[src/rtl/swap_pkg.sv]
// Shared state encoding and default widths for the register-file swap sequencer.
package swap_pkg;

  localparam int unsigned SWAP_ADDR_WIDTH = 7;
  localparam int unsigned SWAP_DATA_WIDTH = 8;
  localparam int unsigned SWAP_CNT_WIDTH  = 16;

  typedef enum logic [2:0] {
    ST_IDLE = 3'd0,
    ST_RD_A = 3'd1,
    ST_RD_B = 3'd2,
    ST_WR_A = 3'd3,
    ST_WR_B = 3'd4,
    ST_DONE = 3'd5
  } swap_state_e;

endpackage

[src/rtl/swap_ctrl.sv]
// Exchanges two register-file entries: read A, read B, write B's value to A, then A's value to B.
// All outputs are decoded from registered state, so nothing on start/addr_* reaches an output combinationally.
module swap_ctrl
  import swap_pkg::*;
#(
  parameter int unsigned ADDR_WIDTH = SWAP_ADDR_WIDTH,
  parameter int unsigned DATA_WIDTH = SWAP_DATA_WIDTH,
  parameter int unsigned CNT_WIDTH  = SWAP_CNT_WIDTH
) (
  input  logic                  clk,
  input  logic                  rst_n,
  input  logic                  start,
  input  logic [ADDR_WIDTH-1:0] addr_a,
  input  logic [ADDR_WIDTH-1:0] addr_b,
  output logic                  ready,
  output logic                  done,
  output logic                  mem_we,
  output logic [ADDR_WIDTH-1:0] mem_addr_w,
  output logic [DATA_WIDTH-1:0] mem_data_w,
  output logic [ADDR_WIDTH-1:0] mem_addr_r,
  input  logic [DATA_WIDTH-1:0] mem_data_r,
  output logic [CNT_WIDTH-1:0]  swap_count,
  output logic [2:0]            dbg_state
);

  // Handshake: a request is taken on a rising edge where start && ready;
  // ready is high only in IDLE, so start while busy is simply dropped.

  swap_state_e           state_q;
  logic [ADDR_WIDTH-1:0] a_q;
  logic [ADDR_WIDTH-1:0] b_q;
  logic [DATA_WIDTH-1:0] tmp_a_q;
  logic [DATA_WIDTH-1:0] tmp_b_q;
  logic [CNT_WIDTH-1:0]  cnt_q;
  logic [CNT_WIDTH-1:0]  cnt_d;

  // Saturating count: holds at all-ones instead of wrapping.
  assign cnt_d = (&cnt_q) ? cnt_q : cnt_q + CNT_WIDTH'(1);

  always_ff @(posedge clk or negedge rst_n) begin
    if (!rst_n) begin
      state_q <= ST_IDLE;
      a_q     <= '0;
      b_q     <= '0;
      tmp_a_q <= '0;
      tmp_b_q <= '0;
      cnt_q   <= '0;
    end else begin
      case (state_q)
        ST_IDLE: begin
          if (start) begin
            a_q     <= addr_a;
            b_q     <= addr_b;
            state_q <= (addr_a == addr_b) ? ST_DONE : ST_RD_A;
          end
        end
        ST_RD_A: begin
          tmp_a_q <= mem_data_r;
          state_q <= ST_RD_B;
        end
        ST_RD_B: begin
          tmp_b_q <= mem_data_r;
          state_q <= ST_WR_A;
        end
        ST_WR_A: state_q <= ST_WR_B;
        ST_WR_B: state_q <= ST_DONE;
        ST_DONE: begin
          cnt_q   <= cnt_d;
          state_q <= ST_IDLE;
        end
        default: state_q <= ST_IDLE;
      endcase
    end
  end

  always_comb begin
    ready      = (state_q == ST_IDLE);
    done       = (state_q == ST_DONE);
    mem_we     = 1'b0;
    mem_addr_r = '0;
    mem_addr_w = '0;
    mem_data_w = '0;
    case (state_q)
      ST_RD_A: mem_addr_r = a_q;
      ST_RD_B: mem_addr_r = b_q;
      ST_WR_A: begin
        mem_we     = 1'b1;
        mem_addr_w = a_q;
        mem_data_w = tmp_b_q;
      end
      ST_WR_B: begin
        mem_we     = 1'b1;
        mem_addr_w = b_q;
        mem_data_w = tmp_a_q;
      end
      default: ;
    endcase
  end

  assign swap_count = cnt_q;
  assign dbg_state  = state_q;

endmodule

[config.mk]
export PLATFORM = asap7
export DESIGN_NAME = swap_ctrl
export DESIGN_NICKNAME = d
export VERILOG_FILES = /design/src/rtl/swap_pkg.sv /design/src/rtl/swap_ctrl.sv
export SDC_FILE = /design/constraint.sdc
export NUM_CORES = 1
export LEC_CHECK = 0
export BUFFER_PORTS_ARGS = -buffer_cell BUFx2_ASAP7_75t_R
export CAP_MARGIN = 15
export CORE_ASPECT_RATIO = 0.8
export CORE_MARGIN = 2
export CORE_UTILIZATION = 35
export CORNER = WC
export CTS_CLUSTER_DIAMETER = 40
export DETAILED_ROUTE_END_ITERATION = 10
export SYNTH_ARGS = -nofsm -noshare
export SYNTH_HDL_FRONTEND = slang
export SYNTH_SLANG_ARGS = --single-unit
[constraint.sdc]
# times in ps, capacitances in fF
create_clock -name clk -period 1220 [get_ports clk]
set_clock_uncertainty 5 [all_clocks]
set_input_delay 366 -clock clk [delete_from_list [all_inputs] [get_ports clk]]
set_output_delay 366 -clock clk [all_outputs]
set_load 5 [all_outputs]
# Word level (Yosys, flattened, before mapping)
# Cells that the tools add are included.
[classes] n_addsub=1 n_eq_ne=7 n_mux=7 n_bitwise=1 n_reduce_logical=5
[ops] cell="$pmux 7 s2" count=2
[ops] cell="$add 16x1->16 const B" count=1
[ops] cell="$pmux 8 s2" count=1
[ops] cell="$reduce_and 16->1" count=1
[ops] cell="$pmux 3 s5" count=1
[ops] cell="$eq 7x7->1" count=1
[ops] cell="$eq 3x2->1 const B" count=2
[ops] cell="$eq 3x3->1 const B" count=2
[ops] cell="$mux 3" count=2
[ops] cell="$reduce_and 2->1" count=2
[ops] cell="$eq 3x1->1 const B" count=1
[ops] cell="$logic_not 3->1" count=1
[ops] cell="$ne 2x2->1 const B" count=1
[ops] cell="$reduce_or 2->1" count=1
[ops] cell="$mux 1" count=1
[ops] cell="$not 1->1" count=1
[totals] regBits=49 inputBits=25 output_inout_bits=44 wordCells=27

# Logic depth before layout (Yosys ltp)
[depth] depth_word=4 ltp_mapped=7 mapped_depth_nobuf=5

# Least setup slack after synthesis
# OpenSTA, ideal clock, no wires.
[synth_timing] kind="register -> output" startpoint="register state_q[2], in the netlist dbg_state[2]" endpoint="output port mem_addr_w[0]" t_arrival_ps=410.0 required_ps=849.0 setup_slack_ps=439.0 stages_incl_launch_ff=6 n_path_buf=2 cell_sequence="DFFASRHQNx1 > INVx1 > OR3x1 > BUFx2 > BUFx2 > OAI22x1"
[synth_between] elab_chain_len=2 elab_cells_between_ends=3 cone_classes="eq/ne (2); mux (1)"
[synth_rtl] item="start, declared" line="swap_ctrl.sv:29" source="swap_state_e state_q;"
[synth_rtl] item="start signal, assigned" line="swap_ctrl.sv:54" source="state_q <= (addr_a == addr_b) ? ST_DONE : ST_RD_A;"
[synth_rtl] item="$eq 3x3->1 / $eq 3x2->1 (equally long branches)" line="swap_ctrl.sv:83" source="case (state_q)"
[synth_rtl] item="$pmux 7 s2 *" line="swap_ctrl.sv:83"
[synth_rtl] item="end, declared" line="swap_ctrl.sv:18" source="output logic [ADDR_WIDTH-1:0] mem_addr_w,"
# Every way passes the cells marked *; elsewhere a longest branch is shown, timed or not.

# Final worst setup path
[layout_timing] startpoint="register state_q[2], in the netlist dbg_state[2]" endpoint="output port mem_data_w[0]"
[layout_between] elab_chain_len=2 elab_cells_between_ends=3 cone_classes="eq/ne (2); mux (1)"
[layout_rtl] item="$eq 3x3->1 / $eq 3x2->1 (equally long branches)" line="swap_ctrl.sv:83"
[layout_rtl] item="$pmux 8 s2 *" line="swap_ctrl.sv:83"
[layout_rtl] item="end, declared" line="swap_ctrl.sv:19" source="output logic [DATA_WIDTH-1:0] mem_data_w,"
# Marks and branches as above.

==> impl_metrics.json <==
{
  "ant_nets": 0,
  "post-route-period-util_pct": 74.2,
  "crit_slowest_cell": "DFFASRHQNx1",
  "path_cells": "INVx1 -> OR3x1 -> BUFx2 -> OAI22x1 -> BUFx2",
  "hold_buffers": 0,
  "die_area_sq_um": 204,
  "critPathCaptureType": "primary output",
  "grt_util_all_layers_pct": 4.79,
  "startpoint": "dbg_state[2]$_DFFE_PN0P_",
  "cap_violations": 0,
  "vias": 2634,
  "tritoncts": "done",
  "start_kind": "register",
  "syn_to_final_growth_pct": 24.0,
  "layout.nets": 371,
  "gp_congestion": 0.558,
  "yosysMostFrequentCell": "DFFASRHQNx1",
  "criticalPathCategory": "register to primary output",
  "cp.arrival_ps": 535,
  "synthDistinctLibCells": 29,
  "r2r-start": "swap_count[4]$_DFFE_PN0P_",
  "num_rows": 33,
  "numPortBuffers": 68,
  "power_density_mw_per_mm2": 3720,
  "worst_pin_slew_ps": 222,
  "stdcell_area_sq_um": 45.8,
  "die_x_um": 15.5,
  "reg2reg_to": "swap_count[13]$_DFFE_PN0P_",
  "postCtsSetupBuffers": 0,
  "post_cts_resized": 0,
  "htree_levels": 2,
  "power.total_mw": 0.170,
  "antennaDiodeCount": 0,
  "hold_violations": 0,
  "core-area_sq_um": 102,
  "grt_pass1_wl_mm": 1.29,
  "crit_cells": 5,
  "dpl-instance-area_sq_um": 44.9,
  "status": "complete, no violations",
  "grt_pass1_vias": 2361,
  "yosysWarnings": 1,
  "path_max_fanout": 10,
  "worstPathRequired_ps": 849,
  "synth_top_area_share_pct": 50.3,
  "cp_common_cell": "BUFx2",
  "avgSynthCellArea_sq_um": 0.156,
  "overflow": 0,
  "grt_max_degree": 31,
  "synth_seq_cells": 49,
  "p_leak_nw": 453,
  "die_y_um": 13.2,
  "netlist_top_cells_count": "DFFASRHQNx1 (49), NOR2x1 (38), AO21x1 (30)",
  "clock_sinks": 49,
  "clock_latency_ps": 83,
  "timing.slew.headroom_pct": 30.6,
  "critPathBufInv": 3,
  "async_flop_share_pct": 100,
  "drtIter0Drc": 68,
  "reg2reg_slack_ps": 734,
  "peakVddDrop_uv": 944,
  "cts_root_buf": "BUFx4",
  "wire_per_inst_um": 1.99,
  "setup_viol": 0,
  "hp-class": "register to register",
  "finalCriticalPeriod_ps": 906,
  "clk_path_buf_depth": 2,
  "drc": 0,
  "drt-pass1-iter-count": 3,
  "tns_ps": 0,
  "avgViaCountPerCell": 6.38,
  "drive_gt1_share_pct": 30.3,
  "wirelength_um": 821,
  "yosys.area.top_type": "DFFASRHQNx1",
  "synth_area_leaders": "DFFASRHQNx1 (50%), NOR2x1 (9.0%), OAI22x1 (8.7%)",
  "reg2reg_depth": 5,
  "ys_seq_area_share_pct": 50.3,
  "fmax_mhz": 1100,
  "max_stage_delay_ps": 126,
  "crit_family": "buffers and inverters",
  "cp-endpoint": "mem_data_w[0]",
  "synthCells": 236,
  "place_hpwl_um": 623,
  "syn_area_sq_um": 36.9,
  "initial_utilization_pct": 36.4,
  "clkTransAtPathRegs_ps": 37,
  "cts-buffers-inserted": 5,
  "rsz0062_at_grt": "false",
  "num_io_pins": 69,
  "maxSlewViolCount": 0,
  "ys.flop_type": "DFFASRHQNx1"
}
[sequential cells by signal, indices dropped and copies added (netlist names)]
signal,count
b_q,7
dbg_state,3
swap_count,16
a_q,7
tmp_b_q,8
tmp_a_q,8
[cells by family (layout without fill, tap and decap cells)]
family | after synthesis | after routing | share of synthesized area [%]
flip-flops | 49 | 49 | 50.3
other | 1 | 49 | 0.118
buffers and inverters | 37 | 100 | 5.69
XOR/XNOR | 16 | 16 | 7.03
AND/OR/NAND/NOR | 71 | 71 | 17.8
AO/OA/AOI/OAI | 62 | 62 | 19.1
[stage by stage]
step | utilization, % | std cells | setup slack (ps) | hold slack, ps
4_1_cts | 45.1 | 413 | 308 | 86.9
5_1_grt | 45.1 | 413 | 295 | 91.7
3_3_place_gp | 44.3 | 405 | 421 | 84.7
6_report | 45.1 | 413 | 314 | 85.0
3_5_place_dp | 44.3 | 405 | 404 | 87.6
2_1_floorplan | - | 284 | 439 | 81.0
[worst register-to-register path, stage by stage, from the launching register on]
cell and delay, ps:
DFFASRHQNx1 123, OR5x1 98, OR4x1 73, AOI211x1 52, AND3x2 66, XNOR2x1 36
[final cells by class]
class,count,area [sq um]
multi-input combinational,149,16.2
fill,533,55.8
clock buffer,7,0.758
clock inverter,1,0.0729
tap,66,1.92
timing repair buffer,71,5.18
tie,49,2.14
inverter,21,0.919
sequential,49,18.6
[routing by layer]
metal	GRT usage [%]	vias up	routed length, um
M7	0	-	0
M6	0	0	0
M5	1.18	0	30
M4	3.01	39	106
M3	8.47	178	354
M2	11.0	1453	329
M1	-	964	-
[power by group]
| group | switching (mW) | internal (mW) |
|---|---|---|
| logic | 0.0492 | 0.0328 |
| clock network | 0.0114 | 0.00886 |
| registers | 0.0156 | 0.0518 |
| total | 0.0761 | 0.0935 |
[worst min path at each step]
stage / start / end / slack, ps / depth (start not counted)
6_report: swap_count[12]$_DFFE_PN0P_ / swap_count[12]$_DFFE_PN0P_ / 85 / 1
5_1_grt: swap_count[12]$_DFFE_PN0P_ / swap_count[12]$_DFFE_PN0P_ / 92 / 1
4_1_cts: swap_count[12]$_DFFE_PN0P_ / swap_count[12]$_DFFE_PN0P_ / 87 / 1
3_5_place_dp: swap_count[2]$_DFFE_PN0P_ / swap_count[2]$_DFFE_PN0P_ / 88 / 1
3_3_place_gp: swap_count[2]$_DFFE_PN0P_ / swap_count[2]$_DFFE_PN0P_ / 85 / 1
2_1_floorplan: swap_count[2]$_DFFE_PN0P_ / swap_count[2]$_DFFE_PN0P_ / 81 / 1
[layout by cell type, fill, tap and decap left out]
cell type	count
AND2x2	1
AND3x1	5
AND3x2	1
AND4x1	1
AND4x2	1
AND5x1	2
AO21x1	30
AO21x2	1
AOI211x1	1
AOI21x1	3
BUFx2	72
BUFx4	5
BUFx8	1
DFFASRHQNx1	49
INVx1	21
INVx3	1
NAND2x1	4
NOR2x1	38
NOR3x1	1
OA211x2	2
OA21x2	2
OA22x2	1
OAI22x1	22
OR2x4	1
OR3x1	10
OR4x1	3
OR4x2	2
OR5x1	1
TIEHIx1	49
XNOR2x1	2
XNOR2x2	14
(Power assumes the default switching activity.)
